**src/rtl/mips_run_ctrl.sv**
```systemverilog
// Execution controller for the single-cycle MIPS core: gates the core clock enable for
// counted runs, breakpoint runs and single-stepping, and records retired PC/ALU pairs in a circular trace.
module mips_run_ctrl #(
    parameter int PC_W        = 6,
    parameter int DATA_W      = 32,
    parameter int CNT_W       = 16,
    parameter int TRACE_DEPTH = 16
) (
    input  logic                           clk,
    input  logic                           reset,
    input  logic                           start,
    input  logic [1:0]                     mode,
    input  logic [CNT_W-1:0]               num_instr,
    input  logic [PC_W-1:0]                bp_addr,
    input  logic                           bp_en,
    input  logic                           step,
    input  logic                           abort,
    input  logic [PC_W-1:0]                pc_in,
    input  logic [DATA_W-1:0]              alu_in,
    output logic                           cpu_en,
    output logic                           busy,
    output logic                           done,
    output logic [1:0]                     halt_cause,
    output logic [CNT_W-1:0]               instr_count,
    input  logic                           trd_en,
    output logic                           trd_valid,
    output logic [PC_W-1:0]                trd_pc,
    output logic [DATA_W-1:0]              trd_data,
    output logic [$clog2(TRACE_DEPTH):0]   trace_count,
    output logic                           trace_overflow
);

    localparam int AW = $clog2(TRACE_DEPTH);
    localparam int CW = AW + 1;

    localparam logic [1:0] MODE_RUN_BP = 2'b01;
    localparam logic [1:0] MODE_STEP   = 2'b10;

    localparam logic [1:0] CAUSE_COUNT = 2'b01;
    localparam logic [1:0] CAUSE_BP    = 2'b10;
    localparam logic [1:0] CAUSE_ABORT = 2'b11;

    typedef enum logic [1:0] {S_IDLE, S_RUN, S_STEP, S_DONE} state_t;

    state_t            state;
    logic [CNT_W-1:0]  limit_q;
    logic [PC_W-1:0]   bp_addr_q;
    logic              bp_en_q;
    logic              mode_bp_q;
    logic              zero_unlim_q;
    logic              first_q;

    logic              start_ok;
    logic              limit_hit;
    logic              bp_hit;
    logic              halt;

    logic [PC_W+DATA_W-1:0] mem [TRACE_DEPTH];
    logic [AW-1:0]          wr_ptr;
    logic [AW-1:0]          rd_ptr;
    logic                   full;
    logic                   pop;

    assign start_ok = start && (state == S_IDLE || state == S_DONE);

    // A zero limit means "no limit" only in breakpoint and step runs; RUN_N with zero halts at once.
    always_comb begin
        limit_hit = (instr_count == limit_q) && ((limit_q != '0) || !zero_unlim_q);
        bp_hit    = mode_bp_q && bp_en_q && (pc_in == bp_addr_q) && !first_q;
        halt      = abort || limit_hit || bp_hit;
        cpu_en    = 1'b0;
        case (state)
            S_RUN:   cpu_en = !halt;
            S_STEP:  cpu_en = step && !abort && !limit_hit;
            default: cpu_en = 1'b0;
        endcase
    end

    always_ff @(posedge clk) begin
        if (reset) begin
            state        <= S_IDLE;
            busy         <= 1'b0;
            done         <= 1'b0;
            halt_cause   <= 2'b00;
            instr_count  <= '0;
            limit_q      <= '0;
            bp_addr_q    <= '0;
            bp_en_q      <= 1'b0;
            mode_bp_q    <= 1'b0;
            zero_unlim_q <= 1'b0;
            first_q      <= 1'b0;
        end else begin
            if (cpu_en)
                instr_count <= instr_count + CNT_W'(1);
            case (state)
                S_IDLE, S_DONE: begin
                    if (start_ok) begin
                        limit_q      <= num_instr;
                        bp_addr_q    <= bp_addr;
                        bp_en_q      <= bp_en;
                        mode_bp_q    <= (mode == MODE_RUN_BP);
                        zero_unlim_q <= (mode == MODE_RUN_BP) || (mode == MODE_STEP);
                        first_q      <= 1'b1;
                        instr_count  <= '0;
                        halt_cause   <= 2'b00;
                        busy         <= 1'b1;
                        done         <= 1'b0;
                        state        <= (mode == MODE_STEP) ? S_STEP : S_RUN;
                    end
                end
                S_RUN: begin
                    first_q <= 1'b0;
                    if (halt) begin
                        state      <= S_DONE;
                        busy       <= 1'b0;
                        done       <= 1'b1;
                        halt_cause <= abort ? CAUSE_ABORT : (limit_hit ? CAUSE_COUNT : CAUSE_BP);
                    end
                end
                S_STEP: begin
                    first_q <= 1'b0;
                    if (abort || limit_hit) begin
                        state      <= S_DONE;
                        busy       <= 1'b0;
                        done       <= 1'b1;
                        halt_cause <= abort ? CAUSE_ABORT : CAUSE_COUNT;
                    end
                end
                default: state <= S_IDLE;
            endcase
        end
    end

    assign full = (trace_count == CW'(TRACE_DEPTH));
    assign pop  = trd_en && (trace_count != '0);

    // Trace storage carries data only; validity lives in the pointers and count.
    always_ff @(posedge clk) begin
        if (cpu_en)
            mem[wr_ptr] <= {pc_in, alu_in};
    end

    // Pop is applied before the write, so a full buffer that pops and writes together loses nothing.
    always_ff @(posedge clk) begin
        if (reset) begin
            wr_ptr         <= '0;
            rd_ptr         <= '0;
            trace_count    <= '0;
            trace_overflow <= 1'b0;
            trd_valid      <= 1'b0;
            trd_pc         <= '0;
            trd_data       <= '0;
        end else if (start_ok) begin
            wr_ptr         <= '0;
            rd_ptr         <= '0;
            trace_count    <= '0;
            trace_overflow <= 1'b0;
            trd_valid      <= 1'b0;
        end else begin
            trd_valid <= pop;
            if (pop)
                {trd_pc, trd_data} <= mem[rd_ptr];
            case ({pop, cpu_en})
                2'b10: begin
                    rd_ptr      <= rd_ptr + AW'(1);
                    trace_count <= trace_count - CW'(1);
                end
                2'b01: begin
                    wr_ptr <= wr_ptr + AW'(1);
                    if (full) begin
                        rd_ptr         <= rd_ptr + AW'(1);
                        trace_overflow <= 1'b1;
                    end else begin
                        trace_count <= trace_count + CW'(1);
                    end
                end
                2'b11: begin
                    rd_ptr <= rd_ptr + AW'(1);
                    wr_ptr <= wr_ptr + AW'(1);
                end
                default: ;
            endcase
        end
    end

endmodule
```
**config.mk**
```make
export PLATFORM = ihp-sg13g2
export DESIGN_NAME = mips_run_ctrl
export DESIGN_NICKNAME = d
export VERILOG_FILES = /design/src/rtl/mips_run_ctrl.sv
export SDC_FILE = /design/constraint.sdc
export NUM_CORES = 1
export LEC_CHECK = 0
export BUFFER_PORTS_ARGS = -buffer_cell sg13g2_buf_2
export CAP_MARGIN = 0
export CORE_ASPECT_RATIO = 0.7
export CORE_MARGIN = 25
export CORE_UTILIZATION = 25
export DETAILED_ROUTE_END_ITERATION = 12
export SYNTH_ARGS = -nofsm -noshare
export SYNTH_HDL_FRONTEND = slang
export SYNTH_SLANG_ARGS = --single-unit
```
**constraint.sdc**
```tcl
create_clock -name clk -period 2.1 [get_ports clk]
set_input_delay 0.21 -clock clk [delete_from_list [all_inputs] [get_ports clk]]
set_output_delay 0.21 -clock clk [all_outputs]
set_load 0.01 [all_outputs]
```
**ihp-sg13g2_excerpts/config.mk**
```make
# From ihp-sg13g2/config.mk (excerpt)
# A value set with ?= is a default, which the design's own settings replace.
export DONT_USE_CELLS += \
sg13g2_lgcp_1 \
sg13g2_sighold \
sg13g2_slgcp_1 \
sg13g2_dfrbp_2
export MIN_ROUTING_LAYER    ?= Metal2
export MAX_ROUTING_LAYER    ?= Metal5
```
**ihp-sg13g2_excerpts/tech.lef**
```lef
# From ihp-sg13g2/lef/sg13g2_tech.lef (excerpt)
LAYER Metal2
  TYPE ROUTING ;
  DIRECTION VERTICAL ;
  PITCH 0.48 ;
  WIDTH 0.20 ;
END Metal2
LAYER Metal3
  TYPE ROUTING ;
  DIRECTION HORIZONTAL ;
  PITCH 0.42 ;
  WIDTH 0.20 ;
END Metal3
LAYER Metal4
  TYPE ROUTING ;
  DIRECTION VERTICAL ;
  PITCH 0.48 ;
  WIDTH 0.20 ;
END Metal4
LAYER Metal5
  TYPE ROUTING ;
  DIRECTION HORIZONTAL ;
  PITCH 0.42 ;
  WIDTH 0.20 ;
END Metal5
# From ihp-sg13g2/lef/sg13g2_stdcell.lef (excerpt)
SITE CoreSite
  CLASS CORE ;
  SIZE 0.48 BY 3.78 ;
END CoreSite
```
**ihp-sg13g2_excerpts/setRC.tcl**
```tcl
# From ihp-sg13g2/setRC.tcl (excerpt)
# kohm/um and pF/um, for estimates until the routed wires are extracted.
set_layer_rc -layer Metal2 -resistance 2.53519E-03 -capacitance 1.69121E-04
set_layer_rc -layer Metal3 -resistance 1.54329E-03 -capacitance 1.82832E-04
set_layer_rc -layer Metal4 -resistance 6.31424E-04 -capacitance 1.66454E-04
set_layer_rc -layer Metal5 -resistance 6.84051E-04 -capacitance 8.57431E-05
set_wire_rc -signal -resistance 2.07259E-03 -capacitance 1.73072E-04
set_wire_rc -clock -resistance 2.48603E-03 -capacitance 1.44812E-04
```
**ihp-sg13g2_excerpts/cells.lib**
```liberty
/* Parts of the Liberty data used for synthesis and timing (excerpt, values as in the source).
   Cells: for some kinds of gate, the type with the most total area after synthesis of run 1. Some
   cells of the worst setup path after layout of run 1 are included. Delay tables are given for some
   arcs of that path, cut to the rows and columns near its slews and loads. Where several tables fit
   an arc's edges, the slowest sets its delay; tables that set no delay on this path are left out.
   Everything else is left out. */
/* ihp-sg13g2/lib/sg13g2_stdcell_typ_1p20V_25C.lib */
library (sg13g2_stdcell_typ_1p20V_25C) {
  delay_model : table_lookup;
  capacitive_load_unit (1,pf);
  leakage_power_unit : "1pW";
  time_unit : "1ns";
  voltage_unit : "1V";
  nom_temperature : 25;
  nom_voltage : 1.2;
  operating_conditions (sg13g2_stdcell_typ_1p20V_25C) {
    process : 1;
    temperature : 25;
    voltage : 1.2;
  }
  lu_table_template (TIMING_DELAY_7x7ds1) {
    variable_1 : input_net_transition;
    variable_2 : total_output_net_capacitance;
  }
  cell (sg13g2_a21oi_1) {
    area : 9.072;
    cell_leakage_power : 114.477;
    pin (Y) {
      direction : "output";
      function : "!((A1*A2)+B1)";
      max_capacitance : 0.3;
    }
    pin (A1) {
      direction : "input";
      capacitance : 0.00301392;
    }
    pin (A2) {
      direction : "input";
      capacitance : 0.00304949;
    }
    pin (B1) {
      direction : "input";
      capacitance : 0.00287829;
    }
  }
  cell (sg13g2_buf_1) {
    area : 7.2576;
    cell_leakage_power : 110.317;
    pin (X) {
      direction : "output";
      function : "A";
      max_capacitance : 0.3;
      timing () {
        related_pin : "A";
        timing_sense : positive_unate;
        timing_type : combinational;
        cell_rise (TIMING_DELAY_7x7ds1) {
          index_1 ("0.0186, 0.0966, 0.174");
          index_2 ("0.001, 0.0234, 0.039");
          values ( \
            "0.0497009, 0.115315, 0.158891", \
            "0.0829743, 0.149228, 0.192875", \
            "0.103788, 0.170779, 0.214343" \
          );
        }
      }
    }
    pin (A) {
      direction : "input";
      capacitance : 0.00226339;
    }
  }
  cell (sg13g2_dfrbpq_1) {
    area : 48.9888;
    cell_leakage_power : 510.516;
    pin (Q) {
      direction : "output";
      function : "IQ";
      max_capacitance : 0.3;
    }
    pin (CLK) {
      direction : "input";
      capacitance : 0.00276968;
    }
    pin (D) {
      direction : "input";
      capacitance : 0.00141962;
    }
    pin (RESET_B) {
      direction : "input";
      capacitance : 0.00508666;
    }
    ff (IQ,IQN) {
      clear : "RESET_B'";
      clocked_on : "CLK";
      next_state : "D";
    }
  }
  cell (sg13g2_mux2_1) {
    area : 18.144;
    cell_leakage_power : 246.339;
    pin (X) {
      direction : "output";
      function : "(!S*A0)+(S*A1)";
      max_capacitance : 0.3;
      timing () {
        related_pin : "S";
        timing_sense : negative_unate;
        timing_type : combinational;
        when : "(A0 * !A1)";
        cell_rise (TIMING_DELAY_7x7ds1) {
          index_1 ("0.0186, 0.0966, 0.174");
          index_2 ("0.001, 0.0234, 0.039");
          values ( \
            "0.115562, 0.184804, 0.228487", \
            "0.148863, 0.218209, 0.261906", \
            "0.169573, 0.238893, 0.282511" \
          );
        }
      }
    }
    pin (A0) {
      direction : "input";
      capacitance : 0.00278055;
    }
    pin (A1) {
      direction : "input";
      capacitance : 0.00288461;
    }
    pin (S) {
      direction : "input";
      capacitance : 0.00505031;
    }
  }
  cell (sg13g2_nand2_1) {
    area : 7.2576;
    cell_leakage_power : 81.2456;
    pin (Y) {
      direction : "output";
      function : "!(A*B)";
      max_capacitance : 0.3;
    }
    pin (A) {
      direction : "input";
      capacitance : 0.00288593;
    }
    pin (B) {
      direction : "input";
      capacitance : 0.00297812;
    }
  }
  cell (sg13g2_nand3_1) {
    area : 9.072;
    pin (Y) {
      direction : "output";
      function : "!(A*B*C)";
      max_capacitance : 0.3;
      timing () {
        related_pin : "B";
        timing_sense : negative_unate;
        timing_type : combinational;
        cell_fall (TIMING_DELAY_7x7ds1) {
          index_1 ("0.0186, 0.0966");
          index_2 ("0.001, 0.0234");
          values ( \
            "0.0533148, 0.188643", \
            "0.0793009, 0.223065" \
          );
        }
      }
    }
    pin (A) {
      direction : "input";
      capacitance : 0.00287977;
    }
    pin (B) {
      direction : "input";
      capacitance : 0.00300949;
    }
    pin (C) {
      direction : "input";
      capacitance : 0.00297917;
    }
  }
  cell (sg13g2_nor4_2) {
    area : 21.7728;
    pin (Y) {
      direction : "output";
      function : "!(A+B+C+D)";
      max_capacitance : 0.6;
      timing () {
        related_pin : "A";
        timing_sense : negative_unate;
        timing_type : combinational;
        cell_rise (TIMING_DELAY_7x7ds1) {
          index_1 ("0.0186, 0.0966");
          index_2 ("0.001, 0.0468, 0.078");
          values ( \
            "0.111204, 0.386114, 0.570494", \
            "0.13666, 0.41212, 0.597162" \
          );
        }
      }
    }
    pin (A) {
      direction : "input";
      capacitance : 0.00575888;
    }
    pin (B) {
      direction : "input";
      capacitance : 0.00571716;
    }
    pin (C) {
      direction : "input";
      capacitance : 0.00567206;
    }
    pin (D) {
      direction : "input";
      capacitance : 0.00553397;
    }
  }
}
```
; ---- Use of the excerpt's cells after synthesis of run 1
[synth_cells_by_type]
columns = cell, n, total_area_um2
row1 = dfrbpq_1, 709, 34733.1
row2 = mux2_1, 613, 11122.3
row3 = buf_1, 149, 1081.4
row4 = nand2_1, 134, 972.5
row5 = a21oi_1, 74, 671.3
row6 = nor4_2, 7, 152.4
row7 = nand3_1, 7, 63.5
row8 = types not in the excerpt (31), 496, 11456.1
row9 = total, 2189, 60252.6

; ---- Worst setup path after layout of run 1, arc by arc
; Loads are pin plus wire capacitance. Wire resistance can move a delay away from a plain table lookup.
[layout_path_start]
path_kind = flip-flop to flip-flop
launch_clk_at_ns = 0.3462
[layout_path_arcs]
columns = cell, arc, edges, wire_delay_in_ns, input_slew_ns, load_cap_pF, cell_delay_ns, t_out_ns
row1 = dfrbpq_1, CLK to Q, rise to fall, 0.0000, 0.0252, 0.0229, 0.2110, 0.5571
row2 = nor4_2, A to Y, fall to rise, 0.0001, 0.0769, 0.0055, 0.1572, 0.7145
row3 = nand4_1, C to Y, rise to fall, 0.0001, 0.1115, 0.0070, 0.1575, 0.8721
row4 = nor4_2, C to Y, fall to rise, 0.0000, 0.1211, 0.0153, 0.2079, 1.0800
row5 = o21ai_1, A2 to Y, rise to fall, 0.0001, 0.1883, 0.0040, 0.0933, 1.1735
row6 = buf_2, A to X, fall to fall, 0.0000, 0.0555, 0.0273, 0.1132, 1.2868
row7 = buf_8, A to X, fall to fall, 0.0012, 0.0544, 0.0588, 0.0994, 1.3874
row8 = nor2_2, A to Y, fall to rise, 0.0028, 0.0377, 0.0338, 0.1439, 1.5341
row9 = buf_1, A to X, rise to rise, 0.0003, 0.1558, 0.0051, 0.1112, 1.6457
row10 = nand3_1, B to Y, rise to fall, 0.0000, 0.0353, 0.0090, 0.1080, 1.7537
row11 = buf_4, A to X, fall to fall, 0.0001, 0.1096, 0.0911, 0.1653, 1.9191
row12 = buf_4, A to X, fall to fall, 0.0010, 0.0863, 0.0762, 0.1449, 2.0650
row13 = mux2_1, S to X, fall to rise, 0.0040, 0.0746, 0.0035, 0.1471, 2.2162
[layout_path_end]
arrival_ns = 2.2162
t_required_ns = 2.3284
slack_ns = 0.1122

==> flow_summary.yaml, run 1 <==
run_status:
  run_status: "finished with violations"
  failed_checks: "max-fanout violations"
setup_path:
  setup.worst_path.end_class: "register"
  timing.critical_path.cells: "nor4_2 > nand4_1 > nor4_2 > o21ai_1 > buf_2 > buf_8 > nor2_2 > buf_1 > nand3_1 > buf_4 > buf_4 > mux2_1"
  timing.rr.start: "limit_q[3]$_SDFFE_PP0P_"
  timing.critical_path.fanout_max: 8
  r2r_setup_slack_ns: 0.11
  timing.critical_path.required_ns: 2.33
  critical_path.max_stage_delay_ns: 0.21
  crit_start: "limit_q[3]$_SDFFE_PP0P_"
  timing.setup.critical_path_class: "register to register"
  reg2reg_to: "mem[11][12]$_DFFE_PP_"
  reg2reg_depth: 12
  worst_setup_path_endpoint: "mem[11][12]$_DFFE_PP_"
  timing.critical_path.slowest_stage_cell: "dfrbpq_1"
  cp.arrival_ns: 2.22
  setup.worst_path.start_class: "register"
global_route:
  gr-usage-metal4: 0.000184
  first_global_vias: 21200
  grt_antenna_before_repair: 2
  grt_util_metal3: 0.101
  global_route.usage.total: 0.0508
  global_route_wire_length_before_repair_mm: 170
  grt.overflow.total: 0
  grt_start_max_net_pins: 17
  grt_util_metal2: 0.102
  grt.busiest_layer: "Metal2"
sta:
  timing.clock.skew_ns: 0.0184
  final-max-slew-violation-count: 0
  setup_viol: 0
  finalHoldViolCount: 0
  drv_fanout: 1
  max_slew_margin: 0.817
  achievable-frequency_ghz: 0.503
  measured_slew_at_the_worst_slew_check_pin_ns: 0.458
  tns_ns: 0
  final.hold.worst_slack_ns: 0.0571
  layout_min_cycle_time_ns: 1.99
  setup_repair_after_global_routing_missed_its_margin: "yes"
  final.period_utilization: 0.947
synthesis:
  syn_area_sq_um: 60300
  ys.warnings.count: 1
  synth_comb_area_leader: "multiplexers"
  synth_xor_area_frac: 0.0111
  synthSimpleGateAreaFrac: 0.0386
  netlist_instances: 2189
  synth_mux_area_frac: 0.305
  synth_seq_cells: 709
  yosys.cell_types.count: 38
  avgSynthCellArea_sq_um: 27.5
  yosysSeqAreaShare: 0.576
  synthesized_area_fraction_occupied_by_ao_oa_aoi_and_oai_cells: 0.0143
flow_run:
  maxCapViolCount: 0
routing:
  detail_route.vias_per_cell: 5.74
  dr_wl_metal3_mm: 62.3
  finalWirelength_mm: 117
  drt_iter0_drc: 600
  num_vias: 18700
  detail_route.first_pass.iterations: 4
  antenna_left: 0
  metal4_routed_wirelength_um: 424
  drcViolationCount: 0
  route.detailed.wl_per_inst_um: 35.8
  route.layer.metal2.wl_mm: 53.8
clock_tree:
  clock_sinks: 709
  clockRootBuffer: "buf_16"
  htree_num_levels: 4
  clockBufferDepth: 3
  insertion_delay_of_the_later_clocked_pin_in_the_worst_skew_pair_ns: 0.35
  clk_pin_slew_ns: 0.03
  cts_tree: "built"
  cts_buf_count: 106
finish:
  antenna-diode-count: 0
  post_layout_nonfiller_instances: 3260
  final_area_sq_um: 72800
  synthToLayoutAreaGrowth_pct: 20.7
  fill_cells: 15000
  nets: 3323
  fraction_of_layout_cells_with_a_size_suffix_above_1: 0.128
  post-route-util: 0.304
power:
  p_seq_frac: 0.536
  ir_drop_v: 0.0136
  leakage_nw: 10900
  share_comb_of_total_power: 0.146
  internal_power_mw: 30.9
  net-switching-power_mw: 6.74
  swShare: 0.179
  pwr_density_cell_nw_per_um2: 518
  pwr-share-clk: 0.318
worst_hold_path:
  min_path_cells: 3
  worst_hold_path_type: "input port to register"
  worstHoldStart: "bp_addr[3]"
floorplan:
  die_area_sq_um: 293000
  placeableCoreArea_sq_um: 239000
  die_height_um: 461
  die_x_um: 637
  tap_cells: 0
  placement_rows: 108
  floorplan.initialDensity: 0.252
  ioPinCount: 135
place:
  placed_cells: 3101
  detailedPlacementHpwl_mm: 89.5
  placement.io_buffers: 134
  postPlaceCellArea_sq_um: 66900
  finalWeightedCongestion: 0.471
[kinds of logic (layout without fill, tap and decap cells)]
kind of cell,after synthesis,in the layout
mux,803,803
other cells,1,709
buf+inv,269,632
flops,709,709
xor+xnor,46,46
compound gates,92,92
simple gates,269,269
[metal layers]
metal | part of all wire | vias up
Metal5 | 0.00030 | -
Metal4 | 0.0036 | 10
Metal3 | 0.53 | 78
Metal2 | 0.46 | 8564
Metal1 | - | 10100
[worst max-delay path, delay by kind of cell (launching register included)]
kind	cells	cell delay (ns)
simple gates	5	0.78
buf+inv	5	0.63
flops	1	0.21
mux	1	0.15
compound gates	1	0.09
[cell type report]
type / count / area (sq um) / share of cell area
clock buffer: 114 / 5150 / 0.0708
inverter: 17 / 94.3 / 0.00130
multi-input combinational: 1210 / 22200 / 0.306
sequential: 709 / 34700 / 0.478
tie: 709 / 5150 / 0.0707
timing repair buffer: 501 / 5390 / 0.0741
[registers in the layout, summed over array words and instances, names as in the netlist]
| name | cells |
|---|---|
| instr_count | 16 |
| mem | 608 |
| state | 2 |
| trd_valid | 1 |
| wr_ptr | 4 |
| trace_overflow | 1 |
| zero_unlim_q | 1 |
| rd_ptr | 4 |
| limit_q | 16 |
| bp_addr_q | 6 |
| trd_data | 32 |
| bp_en_q | 1 |
| trace_count | 5 |
| busy | 1 |
| first_q | 1 |
| done | 1 |
| halt_cause | 2 |
| trd_pc | 6 |
| mode_bp_q | 1 |
[Yosys cell counts (all sizes together)]
| cell | count | area, sq um |
|---|---|---|
| dfrbpq | 709 | 34700 |
| mux2 | 613 | 11100 |
| buf | 252 | 3200 |
| mux4 | 190 | 7240 |
| nand2 | 137 | 1010 |
| a21oi | 74 | 671 |
| nor2 | 50 | 374 |
| xnor2 | 26 | 377 |
| xor2 | 20 | 290 |
| inv | 17 | 94.3 |
| nor4 | 15 | 240 |
| nor3 | 13 | 140 |
| o21ai | 12 | 109 |
| nor2b | 11 | 99.8 |
| nand3 | 7 | 63.5 |
| nand3b | 7 | 88.9 |
| nand2b | 6 | 59.9 |
| nand4 | 6 | 65.3 |
| and2 | 5 | 45.4 |
| and4 | 4 | 58.1 |
| or2 | 4 | 36.3 |
| a21o | 3 | 38.1 |
| a221oi | 3 | 43.5 |
| and3 | 2 | 25.4 |
| or3 | 2 | 27.2 |
| tiehi | 1 | 7.26 |
[stage by stage]
step	setup WS (ns)	power (mW)
floorplan	0.424	24.4
global placement	-0.122	25.8
detailed placement	-0.117	25.8
CTS	0.0207	37.9
global route	-0.0212	38.8
finish	0.112	37.7
[power by group through the flow]
stage               clock network, mW  logic [mW]  registers, mW
finish                           12.0        5.49           20.2
global route                     12.6        5.93           20.3
CTS                              12.1        5.54           20.2
detailed placement                  0        5.48           20.4
global placement                    0        5.45           20.3
floorplan                           0        4.18           20.2
[how the worst min path moves through the flow]
stage / endpoint / slack, ns
after global routing: bp_addr_q[3]$_SDFFE_PP0P_ / 0.008
after detailed placement: trd_data[6]$_SDFFE_PP0P_ / 0.29
final: bp_addr_q[3]$_SDFFE_PP0P_ / 0.06
after floorplan: mode_bp_q$_SDFFE_PP0P_ / 0.27
after CTS: mem[0][14]$_DFFE_PP_ / 0.003
after global placement: trd_data[12]$_SDFFE_PP0P_ / 0.29
[what timing repair did]
action / in CTS / in global routing
endpoints found under the setup margin: 70 / 68
pin swaps: 2 / 9
endpoints found under the hold margin: 47 / 1
hold buffers: 33 / 1
gates resized for setup: 0 / 12
setup buffers: 1 / 10
[cells in the final DEF, fill, tap and decap left out, drive strengths merged, types with 7 or more instances in the layout]
master / instances
a21oi: 74
buf: 581
dfrbpq: 709
dlygate4sd3: 34
inv: 17
mux2: 613
mux4: 190
nand2: 137
nand3: 7
nand3b: 7
nor2: 50
nor2b: 11
nor3: 13
nor4: 15
o21ai: 12
tiehi: 709
xnor2: 26
xor2: 20
Power figures use the tool's default switching activity.
==> run 2, diff against run 1 <==
- CORE_UTILIZATION: 25 -> 40
==> flow_summary.yaml, run 2 (synthesis results as in run 1) <==
sta:
  layout_min_cycle_time_ns: 1.97
  timing.clock.skew_ns: 0.0133
  achievable-frequency_ghz: 0.507
  tns_ns: 0
  worst_setup_margin_ns: 0.128
  final-max-slew-violation-count: 0
  final.period_utilization: 0.939
  setup_viol: 0
  measured_slew_at_the_worst_slew_check_pin_ns: 0.460
  drv_fanout: 1
  max_slew_margin: 0.817
  finalHoldViolCount: 0
setup_path:
  setup.worst_path.start_class: "register"
  timing.critical_path.max_delay_family: "simple AND/OR/NAND/NOR gates"
  path_depth: 11
  critical_path.max_stage_delay_ns: 0.20
  timing.critical_path.fanout_max: 8
  timing.critical_path.cells: "nor4_2 > nand4_1 > nor4_2 > o21ai_1 > buf_4 > nor2_2 > nand4_1 > buf_1 > buf_1 > buf_2 > mux2_1"
  crit_buf_inv: 4
  timing.critical_path.required_ns: 2.33
  timing.critical_path.slowest_stage_cell: "dfrbpq_1"
  timing.setup.critical_path_class: "register to register"
  setup.worst_path.end_class: "register"
  cp.arrival_ns: 2.20
  reg2reg_depth: 11
place:
  placement.io_buffers: 134
  dp_slack_ns: 0.0666
  finalWeightedCongestion: 0.496
  postPlaceCellArea_sq_um: 66400
  detailedPlacementHpwl_mm: 87.7
power:
  leakage_nw: 5290
  pwr_density_cell_nw_per_um2: 519
  ir_drop_v: 0.0124
  power_consumption_mw: 37.5
finish:
  final_area_sq_um: 72200
  post-route-util: 0.485
  synthToLayoutAreaGrowth_pct: 19.8
  fraction_of_layout_cells_with_a_size_suffix_above_1: 0.118
  nets: 3325
  reg_top3: "mem x608, trd_data x32"
  largest-register: "mem"
  antenna-diode-count: 0
  largest_register_ff_count: 608
  mostFrequentLayoutCells: "dfrbpq_1 (709), tiehi (709), mux2_1 (613)"
clock_tree:
  insertion_delay_of_the_later_clocked_pin_in_the_worst_skew_pair_ns: 0.35
  clockBufferDepth: 3
  clockRootBuffer: "buf_16"
  clock_sinks: 709
  cts_tree: "built"
  clk_pin_slew_ns: 0.03
  cts_buf_count: 106
  htree_num_levels: 4
global_route:
  global_route.usage.total: 0.0762
  grt.overflow.total: 0
  grt_antenna_before_repair: 0
  grt_start_max_net_pins: 17
  global_route_wire_length_before_repair_mm: 171
  first_global_vias: 21500
floorplan:
  tap_cells: 0
  floorplan.initialDensity: 0.405
  ioPinCount: 135
  die_x_um: 514
  die_height_um: 375
  placement_rows: 85
  die_area_sq_um: 193000
  placeableCoreArea_sq_um: 149000
routing:
  drcViolationCount: 0
  num_vias: 19100
  detail_route.first_pass.iterations: 4
  antenna_left: 0
  finalWirelength_mm: 115
  detail_route.vias_per_cell: 5.84
  drt_iter0_drc: 703
  route.detailed.wl_per_inst_um: 35.2
worst_hold_path:
  min_path_cells: 2
  worst_hold_path_type: "input port to register"
run_status:
  failed_checks: "max-fanout violations"
  run_status: "finished with violations"
flow_run:
  maxCapViolCount: 0
run 2: worst paths after layout:
check             slack (ns)                    start                endpoint
setup reg to reg        0.13  limit_q[8]$_SDFFE_PP0P_    mem[15][1]$_DFFE_PP_
setup / recovery        0.13  limit_q[8]$_SDFFE_PP0P_    mem[15][1]$_DFFE_PP_
hold reg to reg         0.29   mode_bp_q$_SDFFE_PP0P_  mode_bp_q$_SDFFE_PP0P_
hold / removal          0.07               alu_in[16]    mem[0][16]$_DFFE_PP_
run 2: power breakdown:
part / switching, mW / internal, mW
sequential: 0.427 / 19.8
combinational: 2.11 / 3.24
clock: 4.08 / 7.84
run 2: timing repair:
item | CTS | global route
resized for setup | 0 | 6
hold buffers | 35 | 2
setup buffers | 0 | 8
hold endpoints to repair | 49 | 2
setup endpoints to repair | 0 | 81
run 2: layout make-up:
type	instances	area, sq um
flip-flops and latches	709	34700
inverters	17	94.3
tie cells	709	5150
fillers	7938	76600
multi-input cells	1210	22200
repair buffers	503	4870
clock buffers	114	5150
run 2: per-layer routing:
metal | vias up | wire [um] | track usage
Metal4 | 0 | 1130 | 0
Metal3 | 143 | 57100 | 0.139
Metal5 | - | 0 | 0
Metal2 | 8807 | 56600 | 0.167
Metal1 | 10100 | - | -
run 2: metrics by stage:
stage	std cells	hold slack, ns
2_1_floorplan	2897	0.273
3_3_place_gp	3103	0.285
3_5_place_dp	3103	0.289
4_1_cts	3252	0.000323
5_1_grt	3262	0.00326
6_report	3262	0.0700
run 2: worst reg2reg max path: cells and delay by family (launching register included):
family,cells,stage delay (ns)
AND/OR/NAND/NOR,5,0.84
multiplexers,1,0.17
flip-flops,1,0.20
AO/OA/AOI/OAI,1,0.13
buffers and inverters,4,0.52
==> run 3, diff against run 2 <==
- CORE_UTILIZATION: 40 -> 49
- PLACE_DENSITY: unset -> 0.68
==> flow_summary.yaml, run 3 (synthesis results as in run 1) <==
run_status:
  run_status: "finished with violations"
  failed_checks: "max-fanout violations"
flow_run:
  maxCapViolCount: 0
setup_path:
  timing.critical_path.slowest_stage_cell: "dfrbpq_1"
  timing.critical_path.required_ns: 2.32
  setup.worst_path.end_class: "register"
  timing.critical_path.cells: "nor4_2 > nand4_1 > nor4_2 > buf_2 > o21ai_1 > buf_4 > nor3_2 > buf_2 > nand3_1 > buf_4 > buf_2 > mux2_1"
  timing.critical_path.max_delay_family: "simple AND/OR/NAND/NOR gates"
  r2r_setup_slack_ns: 0.12
  timing.rr.start: "limit_q[8]$_SDFFE_PP0P_"
  cp.arrival_ns: 2.20
  setup.worst_path.start_class: "register"
  most_common_cell_type_on_the_critical_path: "buf_2"
  reg2reg_depth: 12
  reg2reg_to: "mem[6][13]$_DFFE_PP_"
  crit_buf_inv: 5
  timing.critical_path.fanout_max: 8
  timing.setup.critical_path_class: "register to register"
  critical_path.max_stage_delay_ns: 0.20
routing:
  route.detailed.wl_per_inst_um: 34.3
  antenna_left: 0
  finalWirelength_mm: 112
  detail_route.first_pass.iterations: 5
  drt_iter0_drc: 767
  num_vias: 19200
  drcViolationCount: 0
  detail_route.vias_per_cell: 5.90
sta:
  achievable-frequency_ghz: 0.505
  drv_fanout: 1
  final-max-slew-violation-count: 0
  final.period_utilization: 0.943
  max_slew_margin: 0.844
  measured_slew_at_the_worst_slew_check_pin_ns: 0.391
  layout_min_cycle_time_ns: 1.98
  setup_viol: 0
  finalHoldViolCount: 0
  timing.clock.skew_ns: 0.00764
  setup_repair_after_global_routing_missed_its_margin: "yes"
global_route:
  first_global_vias: 20900
  global_route.usage.total: 0.0880
  grt.overflow.total: 0
  global_route_wire_length_before_repair_mm: 166
  grt_antenna_before_repair: 0
  grt_start_max_net_pins: 17
floorplan:
  floorplan.initialDensity: 0.495
  die_height_um: 343
  placeableCoreArea_sq_um: 122000
  placement_rows: 77
  ioPinCount: 135
  die_x_um: 469
  die_area_sq_um: 161000
  tap_cells: 0
finish:
  synthToLayoutAreaGrowth_pct: 19.9
  antenna-diode-count: 0
  fill_cells: 5703
  largest_register_ff_count: 608
  fraction_of_layout_cells_with_a_size_suffix_above_1: 0.126
  post_layout_nonfiller_instances: 3250
  nets: 3313
  mostFrequentLayoutCells: "dfrbpq_1 (709), tiehi (709), mux2_1 (613)"
  reg_top3: "mem x608, trd_data x32"
  post-route-util: 0.593
  largest-register: "mem"
worst_hold_path:
  hold_end: "mem[1][18]$_DFFE_PP_"
  worst_hold_path_type: "input port to register"
  worstHoldStart: "alu_in[18]"
  min_path_cells: 2
power:
  ir_drop_v: 0.0121
  leakage_nw: 3630
  net-switching-power_mw: 6.56
  p_seq_frac: 0.540
  pwr_density_cell_nw_per_um2: 519
  share_comb_of_total_power: 0.143
  swShare: 0.175
  internal_power_mw: 30.9
  pwr-share-clk: 0.317
place:
  detailedPlacementHpwl_mm: 83.8
  placed_cells: 3101
  placement.io_buffers: 134
  finalWeightedCongestion: 0.462
clock_tree:
  clock_sinks: 709
  clk_pin_slew_ns: 0.02
  cts_buf_count: 106
  clockBufferDepth: 3
  htree_num_levels: 4
  insertion_delay_of_the_later_clocked_pin_in_the_worst_skew_pair_ns: 0.34
  clockRootBuffer: "buf_16"
  cts_tree: "built"
run 3: cell types whose count changed in the layout (fill, tap and decap cells not counted):
cell	before	now
nor4_1	8	7
buf_4	31	49
buf_2	201	202
buf_8	19	26
dlygate4sd3_1	37	21
buf_1	216	194
nor4_2	7	8
run 3: how the worst max path moves through the flow:
stage | startpoint | to | slack, ns | cells past startpoint
3_3_place_gp | limit_q[14]$_SDFFE_PP0P_ | mem[0][18]$_DFFE_PP_ | -0.007 | 10
3_5_place_dp | limit_q[3]$_SDFFE_PP0P_ | mem[9][30]$_DFFE_PP_ | 0.02 | 9
6_report | limit_q[8]$_SDFFE_PP0P_ | mem[6][13]$_DFFE_PP_ | 0.12 | 12
4_1_cts | instr_count[7]$_SDFF_PP0_ | mem[15][17]$_DFFE_PP_ | 0.0004 | 10
5_1_grt | limit_q[8]$_SDFFE_PP0P_ | mem[6][28]$_DFFE_PP_ | 0.001 | 12
2_1_floorplan | instr_count[12]$_SDFF_PP0_ | mem[15][17]$_DFFE_PP_ | 0.42 | 13
run 3: layout make-up:
type	instances	area, sq um	area share
multi-input cells	1210	22200	0.308
tie cells	709	5150	0.0712
inverters	17	94.3	0.00131
clock buffers	114	5150	0.0713
flip-flops and latches	709	34700	0.481
repair buffers	491	4880	0.0676
run 3: power by group through the flow:
stage                     clock [mW]  sequential, mW  combinational (mW)
after floorplan                    0            20.2                4.18
after global placement             0            20.3                5.29
after detailed placement           0            20.4                5.33
after CTS                       11.9            20.2                5.38
after global routing            12.4            20.3                5.74
final                           11.9            20.2                5.37
run 3: repair_timing:
action                     CTS  global route
pin swaps                    2             5
cloned                       0             0
setup endpoints to repair    9           479
hold endpoints to repair    19             1
setup buffers                1            13
hold buffers                20             1
gates resized for setup      0            13
run 3: stage by stage:
step	hold slack (ns)	cell area, sq um	power [mW]	TNS [ns]	worst slack, ns
floorplan	0.273	65400	24.4	0	0.424
CTS	0.00108	72000	37.5	0	0.000388
global route	0.00315	72200	38.5	0	0.000960
detailed placement	0.292	66600	25.7	0	0.0163
finish	0.0772	72200	37.5	0	0.119
global placement	0.288	66600	25.6	-0.0449	-0.00687
run 3: layer usage:
metal | vias to the layer above | GRT usage | routed length, um
Metal5 | - | 0 | 0
Metal4 | 0 | 0 | 651
Metal2 | 8979 | 0.205 | 58800
Metal3 | 105 | 0.152 | 52200
Metal1 | 10100 | - | -
